### src/rtl/pic_pkg.sv
// Shared constants and helpers for the priority interrupt controller.
// Optional AUTO_EOI_EN build macro is consumed by priority_interrupt_controller.
package pic_pkg;

    localparam int          PIC_NUM_IRQ = 8;

    localparam logic [1:0]  PIC_IMR     = 2'd0;
    localparam logic [1:0]  PIC_IRR     = 2'd1;
    localparam logic [1:0]  PIC_ISR     = 2'd2;
    localparam logic [1:0]  PIC_EOI     = 2'd3;

    localparam logic [11:0] PIC_BASE    = 12'ha00;

    // Index of the lowest set bit (bit 0 is highest priority); 32 when v is zero.
    function automatic int lowest_set(input logic [31:0] v);
        int idx;
        idx = 32;
        for (int i = 31; i >= 0; i--) begin
            if (v[i]) idx = i;
        end
        return idx;
    endfunction

endpackage

### src/rtl/pic_priority_enc.sv
// Lowest-set-bit priority encoder: valid flag plus index of the winning request.
module pic_priority_enc
    import pic_pkg::*;
#(
    parameter int N  = 8,
    parameter int IW = (N > 1) ? $clog2(N) : 1
) (
    input  logic [N-1:0]  req,
    output logic          valid,
    output logic [IW-1:0] idx
);

    always_comb begin
        valid = |req;
        idx   = IW'(lowest_set(32'(req)));
    end

endmodule

### src/rtl/priority_interrupt_controller.sv
// Memory-mapped 8-input priority interrupt controller (IMR/IRR/ISR/EOI window).
// Define AUTO_EOI_EN to drop in-service tracking: acknowledge retires the request immediately.
module priority_interrupt_controller
    import pic_pkg::*;
#(
    parameter int          NUM_IRQ  = PIC_NUM_IRQ,
    parameter logic [15:0] VEC_BASE = 16'h0000
) (
    input  logic               clk,
    input  logic               rst,
    input  logic [NUM_IRQ-1:0] irq,
    input  logic               intack,
    output logic               INT,
    output logic [15:0]        vector,
    input  logic               cs,
    input  logic [1:0]         a,
    input  logic               wr,
    input  logic [15:0]        wdata,
    output logic [15:0]        rdata
);

    localparam int          IW           = (NUM_IRQ > 1) ? $clog2(NUM_IRQ) : 1;
    localparam logic [15:0] VEC_SPURIOUS = VEC_BASE + 16'(NUM_IRQ - 1);

    logic [NUM_IRQ-1:0] imr, irr, isr, irq_q;
    logic               intack_q;
    logic [15:0]        vector_q;

    logic [NUM_IRQ-1:0] rise, eligible, irr_clr, ack_mask, eoi_mask;
    logic               el_valid, is_valid;
    logic [IW-1:0]      el_idx, is_idx;
    logic               ack_start, wr_en;
    logic [15:0]        ack_vector;
    logic               unused_wdata;

    assign unused_wdata = ^{wdata, 1'b0};

    pic_priority_enc #(.N(NUM_IRQ), .IW(IW)) u_enc_eligible (
        .req   (eligible),
        .valid (el_valid),
        .idx   (el_idx)
    );

    pic_priority_enc #(.N(NUM_IRQ), .IW(IW)) u_enc_isr (
        .req   (isr),
        .valid (is_valid),
        .idx   (is_idx)
    );

`ifdef AUTO_EOI_EN
    logic unused_isr;
    assign unused_isr = is_valid ^ (^is_idx);
`endif

    // During the first intack cycle the vector bypasses the register so the CPU can sample it at once.
    always_comb begin
        wr_en      = wr & cs;
        rise       = irq & ~irq_q;
        eligible   = irr & ~imr;
        ack_start  = intack & ~intack_q;
        ack_mask   = (ack_start && el_valid) ? (NUM_IRQ'(1) << el_idx) : '0;
        ack_vector = el_valid ? (VEC_BASE + 16'(el_idx)) : VEC_SPURIOUS;
        irr_clr    = (wr_en && a == PIC_IRR) ? wdata[NUM_IRQ-1:0] : '0;
`ifdef AUTO_EOI_EN
        eoi_mask   = '0;
        INT        = el_valid;
`else
        eoi_mask   = (wr_en && a == PIC_EOI && is_valid) ? (NUM_IRQ'(1) << is_idx) : '0;
        INT        = el_valid && (!is_valid || el_idx < is_idx);
`endif
        vector     = ack_start ? ack_vector : vector_q;
    end

    // A fresh rising edge is OR'd in last so it beats a same-cycle clear or acknowledge.
    always_ff @(posedge clk) begin
        if (rst) begin
            imr      <= '1;
            irr      <= '0;
            isr      <= '0;
            irq_q    <= '0;
            intack_q <= 1'b0;
            vector_q <= VEC_BASE;
        end else begin
            irq_q    <= irq;
            intack_q <= intack;
            if (wr_en && a == PIC_IMR) imr <= wdata[NUM_IRQ-1:0];
            irr      <= (irr & ~irr_clr & ~ack_mask) | rise;
`ifdef AUTO_EOI_EN
            isr      <= isr & ~eoi_mask;
`else
            isr      <= (isr & ~eoi_mask) | ack_mask;
`endif
            if (ack_start) vector_q <= ack_vector;
        end
    end

    always_comb begin
        rdata = '0;
        if (cs) begin
            case (a)
                PIC_IMR: rdata = 16'(imr);
                PIC_IRR: rdata = 16'(irr);
                PIC_ISR: rdata = 16'(isr);
                default: rdata = '0;
            endcase
        end
    end

endmodule

### config.mk
export PLATFORM = ihp-sg13g2
export DESIGN_NAME = priority_interrupt_controller
export DESIGN_NICKNAME = d
export VERILOG_FILES = /design/src/rtl/pic_pkg.sv /design/src/rtl/pic_priority_enc.sv /design/src/rtl/priority_interrupt_controller.sv
export SDC_FILE = /design/constraint.sdc
export NUM_CORES = 1
export LEC_CHECK = 0
export ABC_AREA = 1
export BUFFER_PORTS_ARGS = -buffer_cell sg13g2_buf_2
export CAP_MARGIN = 40
export CORE_MARGIN = 25
export CORE_UTILIZATION = 30
export CTS_BUF_LIST = sg13g2_buf_8 sg13g2_buf_16
export DETAILED_ROUTE_END_ITERATION = 10
export SLEW_MARGIN = 10
export SYNTH_ARGS = -nofsm -noshare
export SYNTH_HDL_FRONTEND = slang
export SYNTH_HIERARCHICAL = 1
export SYNTH_SLANG_ARGS = --single-unit
### constraint.sdc
create_clock -name clk -period 1.2 [get_ports clk]
set_input_delay 0.12 -clock clk [delete_from_list [all_inputs] [get_ports clk]]
set_output_delay 0.12 -clock clk [all_outputs]
set_load 0.01 [all_outputs]
==> parameters.txt, run 1 <==
Parameter                              Value

CTS
  Clock-pin transition on the worst setup and hold timing paths    approximately 30 ps
  H-tree depth    3
  Num Clock Sinks    49
  Maximum root-to-sink buffer count    2
  CTS Hold Buffers Added    0
  Clock tree root driver cell    sg13g2_buf_8
  Worst skew pair latency    around 180 ps
  CTS tree    done
  Total clock buffers created by CTS    9

Pwr
  Leakage power summed over all cells    between 0.6 and 0.7 uW
  Peak VDD IR    about 16000 uV
  Pwr dens    approximately 570 nW/um2
  Overall power    roughly 3600 uW

STA
  Max Fclk    between 0.7 and 0.8 GHz
  PnR worst setup slack    -84.33 ps
  Pins over their fanout limit    0
  Slew HR    ~88%
  Fin. max-slew vios    0
  Actual slew at the worst max-slew pin    around 290 ps
  Unrepaired setup endpoints after global routing    yes
  Minimum clock period after layout    ~1300 ps
  Final hold slack    roughly 110 ps
  Total setup violations reported at the end of the flow    5
  Period utilisation layout    107.0%
  Setup skew after layout    between 4 and 5 ps
  Final Hold Viols    0

Route
  Drt first pass iters    4
  Detailed-routed wire length on Metal3    ~4200 um
  Via total after detailed routing    between 2000 and 2500
  Detailed-route vias per instance    just over 5
  Routed length on Metal4    around 400 um
  DRC violations left    0
  Antenna-violating nets left    0
  Drt initial violations    150
  Uppermost routed layer    Metal4
  Total length of routed wires    10380 um
  DR WL/cell    between 20 and 25 um
  Routed Metal2 length    5791 um

Worst setup path
  Maximum fanout along the worst path    4
  Critical path launch point type    flip-flop
  Setup CP Type    flip-flop to output port
  Capturing element type of the critical path    output port
  Required time of the worst setup path    about 1100 ps
  Data arrival time of the critical path    about 1200 ps

Layout
  Final cell area excluding filler cells    between 6000 and 7000 um2
  Layout-stage area growth over the synthesis result    30.98%
  Number of inserted diodes    0
  Fill cells    about 1000
  Fraction of final layout cells sized beyond drive strength 1    approximately 28%
  Total Nets Final    between 500 and 600

Logic synthesis
  Number of different library cells in the post-synthesis netlist    28
  Share of the synthesized netlist area taken by xor and xnor gates    0%
  Main combinational cell family by area after synthesis    simple AND/OR/NAND/NOR gates
  Synthesis Warnings    5
  Cell area after synthesis    roughly 4800 um2
  Basic-gate share of the synthesized area counting and, or, nand and nor cells    between 20 and 30%
  Sequential-to-total area share from yosys stat    between 40% and 50%
  Average cell area after synthesis    14.24 um2
  Multiplexer share of the synthesized area    0%
  Synthesis-stage register bit count    49
  Post-Synthesis Cells    ~340
  Compound-Gate Fraction of Synth Area    11.79%

Floorplanning
  DIE HEIGHT    ~180 um
  Initial core utilization    30.68%
  X dimension of the die    176.7 um
  Core region area    roughly 16000 um2
  Num ports    64
  Number of placement rows    33
  Floorplan die area    between 30000 and 40000 um2
  Number of tap cells inserted    0

Run
  # Max-Cap Violations    0

Global routing
  Global-route wire length before repair    about 16000 um
  Vias in the first global route    2474
  Global-route total usage across every layer    under 10%
  Maximum number of pins on one net before global-route repair    9
  Initial antenna violation count    0
  Grt ovf    0

Placement
  Port Buffers    47
  Estimated wirelength of the detail-placed design    slightly above 8000 um
  Routability congestion estimate from global placement    ~0.5
  Area of placed instances    ~5700 um2

Run status
  Run status    finished, violations left
  Failing checks    negative setup slack

Min path
  Path type of the worst min-delay path    primary input to flip-flop
flip-flops by register name (all words and copies together), names as in the netlist:
| name | count |
|---|---|
| intack_q | 1 |
| irq_q | 8 |
| isr | 8 |
| vector_q | 16 |
| irr | 8 |
| imr | 8 |
per-stage QoR:
| step | setup TNS, ps | utilization [%] | instances | setup WS [ps] |
|---|---|---|---|---|
| after CTS | -406.4 | 39.15 | 480 | -129.8 |
| after global routing | -1847 | 40.19 | 489 | -200.8 |
| after floorplan | 0 | - | 393 | 146.9 |
| after global placement | 0 | 36.54 | 453 | 19.36 |
| after detailed placement | -4.801 | 36.54 | 453 | -4.801 |
| final | -290.3 | 40.19 | 489 | -84.33 |
placed cells by master, fill, tap and decap left out, drive strengths merged:
cell / count
a221oi: 1
dfrbpq: 49
inv: 68
nand2: 44
buf: 106
a21oi: 38
nand4: 8
nor2: 38
nor3: 14
a22oi: 9
o21ai: 11
tielo: 8
nand3: 16
and2: 3
and3: 1
nor4: 2
nor2b: 14
tiehi: 49
nand2b: 10
critical path, cell delays in order, from the launching register on:
cell	delay [ps]
sg13g2_dfrbpq_2	190
sg13g2_inv_2	30
sg13g2_nor2_2	30
sg13g2_buf_2	80
sg13g2_o21ai_1	130
sg13g2_a21oi_2	90
sg13g2_buf_2	110
sg13g2_nand2_2	40
sg13g2_nand3_1	100
sg13g2_a21oi_2	90
sg13g2_buf_2	100
final cells by class:
cell class,instances,area [um2],area share (%)
timing repair buffer,97,829.2,13.15
clock inverter,7,38.10,0.6043
tie,57,413.7,6.561
multi-input combinational,209,2043,32.40
inverter,61,352.0,5.583
clock buffer,9,212.3,3.367
sequential,49,2417,38.33
Yosys cell counts:
cell type / n / share of area (%)
sg13g2_a21oi_1: 36 / 6.8
sg13g2_a21oi_2: 2 / 0.60
sg13g2_a221oi_1: 1 / 0.30
sg13g2_a22oi_1: 9 / 2.0
sg13g2_and2_1: 3 / 0.57
sg13g2_and3_1: 1 / 0.26
sg13g2_buf_1: 15 / 2.3
sg13g2_buf_2: 1 / 0.19
sg13g2_buf_8: 1 / 0.49
sg13g2_dfrbpq_1: 49 / 50
sg13g2_inv_1: 59 / 6.7
sg13g2_inv_2: 2 / 0.30
sg13g2_nand2_1: 33 / 5.0
sg13g2_nand2_2: 11 / 2.5
sg13g2_nand2b_1: 8 / 1.5
sg13g2_nand2b_2: 2 / 0.60
sg13g2_nand3_1: 16 / 3.0
sg13g2_nand4_1: 8 / 1.8
sg13g2_nor2_1: 31 / 4.7
sg13g2_nor2_2: 7 / 1.6
sg13g2_nor2b_1: 10 / 1.9
sg13g2_nor2b_2: 4 / 1.1
sg13g2_nor3_1: 13 / 2.5
sg13g2_nor3_2: 1 / 0.34
sg13g2_nor4_2: 2 / 0.90
sg13g2_o21ai_1: 11 / 2.1
sg13g2_tiehi: 1 / 0.15
sg13g2_tielo: 1 / 0.15
power breakdown:
group          internal, uW  switching, uW  total [uW]
clock                   570            425         996
sequential             2250           19.1        2270
combinational           130            194         324
per-layer routing:
layer | vias up | GRT usage, %
Metal1 | 1354 | -
Metal2 | 1054 | 12.22
Metal3 | 63 | 6.683
Metal4 | 0 | 0
Metal5 | - | 0
final timing paths:
check	from	to	slack, ps	cells after the start
worst min register to register	vector_q[13]$_SDFF_PP0_	vector_q[13]$_SDFF_PP0_	280	2
worst min-delay path	irq[5]	irq_q[5]$_SDFF_PP0_	110	2
worst max-delay path	irr[7]$_SDFF_PP0_	INT	-80	10
worst max register to register	irr[6]$_SDFF_PP0_	irr[0]$_SDFF_PP0_	0	11
logic make-up after synthesis:
logic type	count (synthesis)
AO/OA/AOI/OAI	59
buffers and inverters	78
flip-flops	49
other	2
AND/OR/NAND/NOR	150
repair_timing:
item	4_1_cts	5_1_grt
endpoints found under the setup margin	6	21
setup buffers	12	11
pin swaps	14	27
resized for setup	27	25
Power figures use the tool's default switching activity.
==> inputs of run 2 (changes only) <==
--- a/config.mk
+++ b/config.mk
@@ -7,11 +7,13 @@
 export LEC_CHECK = 0
 export ABC_AREA = 1
 export BUFFER_PORTS_ARGS = -buffer_cell sg13g2_buf_2
-export CAP_MARGIN = 40
+export CELL_PAD_IN_SITES_DETAIL_PLACEMENT = 0
+export CELL_PAD_IN_SITES_GLOBAL_PLACEMENT = 1
 export CORE_MARGIN = 25
 export CORE_UTILIZATION = 30
 export CTS_BUF_LIST = sg13g2_buf_8 sg13g2_buf_16
 export DETAILED_ROUTE_END_ITERATION = 10
+export PLACE_DENSITY_LB_ADDON = 0.1
 export SLEW_MARGIN = 10
 export SYNTH_ARGS = -nofsm -noshare
 export SYNTH_HDL_FRONTEND = slang
==> run 2 against run 1 <==
Net effect: the flow still finishes with violations (negative setup slack); clock power about the same; maximum frequency shrank 2.9%; utilization rose by 0.98 points; total power up 0.62%; register-to-register slack worse by 50 ps; combinational power rose by 6%; die area is the same; sequential cell count is the same; critical path depth up 4; via count is 2.3% lower; sequential share of layout area shrank 1.1 points; worst hold slack lost 3.0 ps; largest power group unchanged.
==> parameters.txt, run 2 (synthesis results as in run 1) <==
Parameter                              Value

Worst setup path
  Required time of the worst setup path    about 1100 ps
  Internal reg-to-reg setup slack    -50 ps
  Worst reg2reg path endpoint    irr[0]$_SDFF_PP0_
  Data arrival time of the critical path    between 1000 and 1500 ps
  Capturing element type of the critical path    output port
  Maximum fanout along the worst path    3
  Setup CP Type    flip-flop to output port
  Critical path launch point type    flip-flop
  Logic depth of the worst register-to-register path    11
  Beginning of the worst register-to-register path    irr[7]$_SDFF_PP0_

Pwr
  Proportion of power drawn by combinational gates    around a tenth
  Peak VDD IR    12190 uV
  Psw    roughly 650 uW
  Pwr dens    roughly 560 nW/um2
  Switching part of the total    18.02%
  Relative contribution of sequential cells to total power    between 60% and 70%
  Proportion of power drawn by the clock network    between 20 and 30%
  Internal Dissipation    a little under 3000 uW
  Leakage power summed over all cells    between 0.5 and 0.6 uW

Layout
  Number of inserted diodes    0
  Register containing the most flip-flops in the final layout    vector_q
  Max FFs per register    16
  Highest-count cells in the layout ignoring fill and taps    68 x sg13g2_buf_1, 60 x sg13g2_inv_1, 54 x sg13g2_buf_2, 49 x sg13g2_tiehi, 46 x sg13g2_dfrbpq_1
  Fraction of final layout cells sized beyond drive strength 1    approximately 25%
  Final cell area excluding filler cells    6459 um2
  Final core area utilization    between 40% and 50%
  Layout-stage area growth over the synthesis result    34.19%
  Most common cell after layout, fill and taps aside    sg13g2_buf_1
  Total Nets Final    about 540

Floorplanning
  DIE HEIGHT    around 180 um
  X dimension of the die    176.7 um
  Floorplan die area    between 30000 and 40000 um2
  Number of tap cells inserted    0
  Core region area    15690 um2
  Num ports    between 60 and 70
  Initial core utilization    roughly 31%
  Number of placement rows    33

Run
  # Max-Cap Violations    0

Global routing
  Global-route total usage across every layer    under 10%
  Global-route wire length before repair    16780 um
  Maximum number of pins on one net before global-route repair    9
  Initial antenna violation count    0
  Grt ovf    0
  Vias in the first global route    between 2000 and 3000

STA
  Final hold slack    ~110 ps
  Period utilisation layout    110.3%
  PnR worst setup slack    -123.1 ps
  Total Neg Setup Slack    -471.0 ps
  Fin. max-slew vios    0
  Max Fclk    0.7558 GHz
  Setup skew after layout    3.950 ps
  Slew HR    between 80% and 90%
  Minimum clock period after layout    between 1000 and 1500 ps
  Actual slew at the worst max-slew pin    between 200 and 300 ps
  Unrepaired setup endpoints after global routing    yes
  Final Hold Viols    0
  Total setup violations reported at the end of the flow    9
  Pins over their fanout limit    0

Route
  Drt initial violations    76
  Via total after detailed routing    2413
  Antenna-violating nets left    0
  DR WL/cell    21.20 um
  Detailed-route vias per instance    around 4.7
  Routed length on Metal4    around 180 um
  Routed Metal2 length    between 6000 and 7000 um
  DRC violations left    0
  Detailed-routed wire length on Metal3    between 4000 and 5000 um
  Drt first pass iters    4
  Total length of routed wires    approximately 11000 um

CTS
  CTS tree    done
  CTS Hold Buffers Added    0
  Total clock buffers created by CTS    9
  Clock-pin transition on the worst setup and hold timing paths    roughly 30 ps
  Clock tree root driver cell    sg13g2_buf_8
  Num Clock Sinks    between 40 and 50
  Maximum root-to-sink buffer count    2
  Worst skew pair latency    180 ps
  H-tree depth    3

Min path
  Path type of the worst min-delay path    primary input to flip-flop
  Hold Path Sink    irq_q[2]$_SDFF_PP0_
  Min-Delay Startpoint    irq[2]
  Number of stages on the worst hold path    2

Placement
  Area of placed instances    approximately 6000 um2
  Estimated wirelength of the detail-placed design    between 8000 and 9000 um
  Routability congestion estimate from global placement    0.4765
  Place WS    -52.49 ps
  Port Buffers    47

Run status
  Run status    finished, violations left
  Failing checks    negative setup slack
-- run 2: cell count changes in the layout (fill, tap and decap cells not counted) --
cell	previous run	this run
sg13g2_buf_1	44	68
sg13g2_dfrbpq_1	40	46
sg13g2_buf_8	11	10
sg13g2_nand2_2	22	20
sg13g2_nand2_1	22	24
sg13g2_inv_1	59	60
sg13g2_dfrbpq_2	9	3
sg13g2_buf_2	51	54
sg13g2_inv_4	1	0
-- run 2: repair_timing --
| action | CTS | global route |
|---|---|---|
| setup endpoints to repair | 19 | 22 |
| pin swaps | 13 | 15 |
| setup buffers | 11 | 2 |
| resized for setup | 22 | 17 |
-- run 2: layout make-up --
cell class	instances	area [um2]
flip-flops and latches	49	2406
repair buffers	123	1007
fillers	1058	9228
clock inverters	7	38.10
tie cells	57	413.7
inverters	61	346.6
multi-input cells	209	2036
clock buffers	9	212.3
-- run 2: how the worst max path moves through the flow --
stage                                  from                     end  slack (ps)  cells past startpoint
after floorplan           irr[7]$_SDFF_PP0_  vector_q[0]$_SDFF_PP0_         150                     11
after detailed placement  irr[6]$_SDFF_PP0_       irr[1]$_SDFF_PP0_         -50                     10
final                     irr[6]$_SDFF_PP0_                     INT        -120                     14
after global placement    irr[6]$_SDFF_PP0_       irr[6]$_SDFF_PP0_         -60                     10
after global routing      irr[6]$_SDFF_PP0_                     INT        -260                     14
after CTS                 irr[6]$_SDFF_PP0_                     INT        -150                     14
-- run 2: per-layer routing --
| metal | part of all wire [%] | vias to the layer above | track usage, % |
|---|---|---|---|
| Metal3 | 43 | 22 | 7.743 |
| Metal1 | - | 1408 | - |
| Metal5 | 0 | - | 0 |
| Metal2 | 56 | 983 | 12.35 |
| Metal4 | 1.6 | 0 | 0 |
-- run 2: metrics by stage --
stage               power (uW)  cells
finish                    3609    515
global route              3766    515
CTS                       3633    513
detailed placement        2590    487
global placement          2587    487
floorplan                 2451    393
-- run 2: power groups by stage --
| stage | Sequential [uW] | Clock [uW] | Combinational [uW] |
|---|---|---|---|
| after floorplan | 2270 | 0 | 177 |
| after global routing | 2260 | 1110 | 392 |
| after global placement | 2280 | 0 | 311 |
| final | 2260 | 1010 | 343 |
| after detailed placement | 2280 | 0 | 314 |
| after CTS | 2260 | 1040 | 337 |
-- run 2: worst max-delay path, cell delays in order (launching register included) --
cell and delay, ps:
sg13g2_dfrbpq_2 190, sg13g2_inv_2 30, sg13g2_nor2_2 70, sg13g2_inv_2 40, sg13g2_nand2_2 30, sg13g2_nand2_2 40, sg13g2_nand2_2 30, sg13g2_nand2_2 40
sg13g2_nand2_2 30, sg13g2_a21oi_2 70, sg13g2_buf_2 90, sg13g2_o21ai_1 90, sg13g2_nand3_1 80, sg13g2_a21oi_1 80, sg13g2_buf_2 100
==> inputs of run 3 (changes only) <==
--- a/config.mk
+++ b/config.mk
@@ -9,6 +9,7 @@
 export BUFFER_PORTS_ARGS = -buffer_cell sg13g2_buf_2
 export CELL_PAD_IN_SITES_DETAIL_PLACEMENT = 0
 export CELL_PAD_IN_SITES_GLOBAL_PLACEMENT = 1
+export CORE_ASPECT_RATIO = 0.9
 export CORE_MARGIN = 25
 export CORE_UTILIZATION = 30
 export CTS_BUF_LIST = sg13g2_buf_8 sg13g2_buf_16
==> run 3 against run 2 <==
Net effect: global-route usage hardly changed; largest cell class unchanged; utilization is 0.62 points higher; total power is 0.27% higher; sequential power hardly changed; the run still ends with negative setup slack unresolved.
==> parameters.txt, run 3 (synthesis results as in run 1) <==
Parameter                              Value

Route
  Routed Metal2 length    between 5000 and 6000 um
  DR WL/cell    about 21 um
  Detailed-routed wire length on Metal3    roughly 5000 um
  Detailed-route vias per instance    4.797
  Total length of routed wires    around 11000 um
  Drt first pass iters    4
  DRC violations left    0
  Via total after detailed routing    between 2000 and 2500
  Routed length on Metal4    about 180 um
  Drt initial violations    between 60 and 70
  Antenna-violating nets left    0

Worst setup path
  Capturing element type of the critical path    output port
  Largest incremental delay on the critical path    about 190 ps
  Total buffers and inverters traversed by the critical path    5
  Critical path launch point type    flip-flop
  Required time of the worst setup path    1080 ps
  Slowest CP cell    sg13g2_dfrbpq_2
  Data arrival time of the critical path    ~1200 ps
  Setup CP Type    flip-flop to output port
  Logic depth of the worst register-to-register path    15
  Maximum fanout along the worst path    3
  Crit path max-delay family    buffers and inverters
  Cell-by-cell trace of the critical path    inv_2 -> nor2_2 -> buf_1 -> o21ai_1 -> a21oi_2 -> buf_2 -> buf_1 -> nand2_2 -> nand3_1 -> a21oi_1 -> buf_2
  Stages on worst setup path    11

STA
  Slew HR    around nine tenths
  Total setup violations reported at the end of the flow    11
  Max Fclk    between 0.7 and 0.8 GHz
  Pins over their fanout limit    0
  Fin. max-slew vios    0
  Setup skew after layout    2.876 ps
  Period utilisation layout    111.7%
  Actual slew at the worst max-slew pin    roughly 240 ps
  Final Hold Viols    0
  Unrepaired setup endpoints after global routing    yes
  Total Neg Setup Slack    -691.9 ps
  PnR worst setup slack    -140.9 ps
  Minimum clock period after layout    between 1000 and 1500 ps

Global routing
  Global-route wire length before repair    ~17000 um
  Vias in the first global route    roughly 2600
  Grt ovf    0
  Global-route total usage across every layer    between 4 and 5%
  Maximum number of pins on one net before global-route repair    9
  Initial antenna violation count    0

Layout
  Register containing the most flip-flops in the final layout    vector_q
  Highest-count cells in the layout ignoring fill and taps    64 x sg13g2_buf_1, 60 x sg13g2_inv_1, 57 x sg13g2_buf_2, 49 x sg13g2_tiehi, 45 x sg13g2_dfrbpq_1
  Fraction of final layout cells sized beyond drive strength 1    between 20 and 30%
  Layout-stage area growth over the synthesis result    35.28%
  Max FFs per register    16
  Total Nets Final    543
  Most common cell after layout, fill and taps aside    sg13g2_buf_1
  Final cell area excluding filler cells    6512 um2
  Number of inserted diodes    0

CTS
  Total clock buffers created by CTS    9
  Clock tree root driver cell    sg13g2_buf_8
  Worst skew pair latency    about 180 ps
  Maximum root-to-sink buffer count    2
  H-tree depth    3
  Num Clock Sinks    between 40 and 50
  Clock-pin transition on the worst setup and hold timing paths    around 30 ps
  CTS tree    done

Pwr
  Peak VDD IR    between 20000 and 25000 uV
  Leakage power summed over all cells    approximately 0.6 uW
  Pwr dens    between 500 and 600 nW/um2
  Overall power    approximately 3600 uW

Placement
  Area of placed instances    roughly 6000 um2
  Place WS    -71.60 ps
  Estimated wirelength of the detail-placed design    8666 um
  Port Buffers    47
  Routability congestion estimate from global placement    approximately 0.49

Run status
  Failing checks    negative setup slack
  Run status    finished, violations left

Min path
  Number of stages on the worst hold path    2
  Path type of the worst min-delay path    primary input to flip-flop

Floorplanning
  Floorplan die area    31230 um2
  Core region area    approximately 16000 um2
  X dimension of the die    around 180 um
  Number of tap cells inserted    0
  Num ports    between 60 and 70
  DIE HEIGHT    between 150 and 200 um
  Initial core utilization    about 31%
  Number of placement rows    31

Run
  # Max-Cap Violations    0
## run 3: cell types whose count changed in the layout (fill, tap and decap cells not counted), moves of 2 or more
cell            delta
sg13g2_a21oi_1     +2
sg13g2_a21oi_2     -2
sg13g2_buf_1       -4
sg13g2_buf_2       +3
sg13g2_buf_4       +2
## run 3: cell type report
class                      instances  area, um2
fill                             998       9068
sequential                        49       2408
multi-input combinational        209       2036
timing repair buffer             125       1058
tie                               57      413.7
inverter                          61      346.6
clock buffer                       9      212.3
clock inverter                     7      38.10
## run 3: per-stage QoR
step                      cells  util [%]  hold WS [ps]
after floorplan             393         -         219.8
after global routing        517     41.80         92.23
after CTS                   515     41.18         95.45
after global placement      486     38.34         268.0
final                       517     41.80         107.4
after detailed placement    486     38.34         271.1
## run 3: worst paths after layout
path / end / slack, ps / startpoint
worst min register to register: vector_q[14]$_SDFF_PP0_ / 280 / vector_q[14]$_SDFF_PP0_
worst max register to register: irr[6]$_SDFF_PP0_ / -70 / irr[7]$_SDFF_PP0_
worst min-delay path: irq_q[0]$_SDFF_PP0_ / 110 / irq[0]
worst max-delay path: INT / -140 / irr[6]$_SDFF_PP0_
## run 3: layer usage
metal	vias up	track usage, %	share of wire, %
Metal1	1413	-	-
Metal4	4	0.1448	1.6
Metal5	-	0	0.13
Metal2	1026	11.91	53
Metal3	37	7.974	46
## run 3: power breakdown
part | total [uW] | internal (uW) | switching, uW
Combinational | 353 | 151 | 201
Sequential | 2260 | 2240 | 15.2
Clock | 1010 | 570 | 436
## run 3: repair_timing
action                                  CTS  global route
pin swaps                                17            18
endpoints found under the setup margin   22            24
gates resized for setup                  24            24
hold buffers                              0             0
gates cloned                              0             0
endpoints found under the hold margin     0             0
setup buffers                            13             5
## run 3: worst register-to-register path: stages, from the launching register on
cell             delay, ps
sg13g2_dfrbpq_1        190
sg13g2_inv_2            40
sg13g2_nor2_2          100
sg13g2_nand2_2          70
sg13g2_nand2_2          30
sg13g2_nand2_2          40
sg13g2_nand2_2          30
sg13g2_nand2_2          40
sg13g2_a21oi_2         100
sg13g2_buf_2           120
sg13g2_buf_8            80
sg13g2_nor2_2           30
sg13g2_nand2_1          40
sg13g2_buf_4           100
sg13g2_nand3_1          80
sg13g2_nand2_1          50
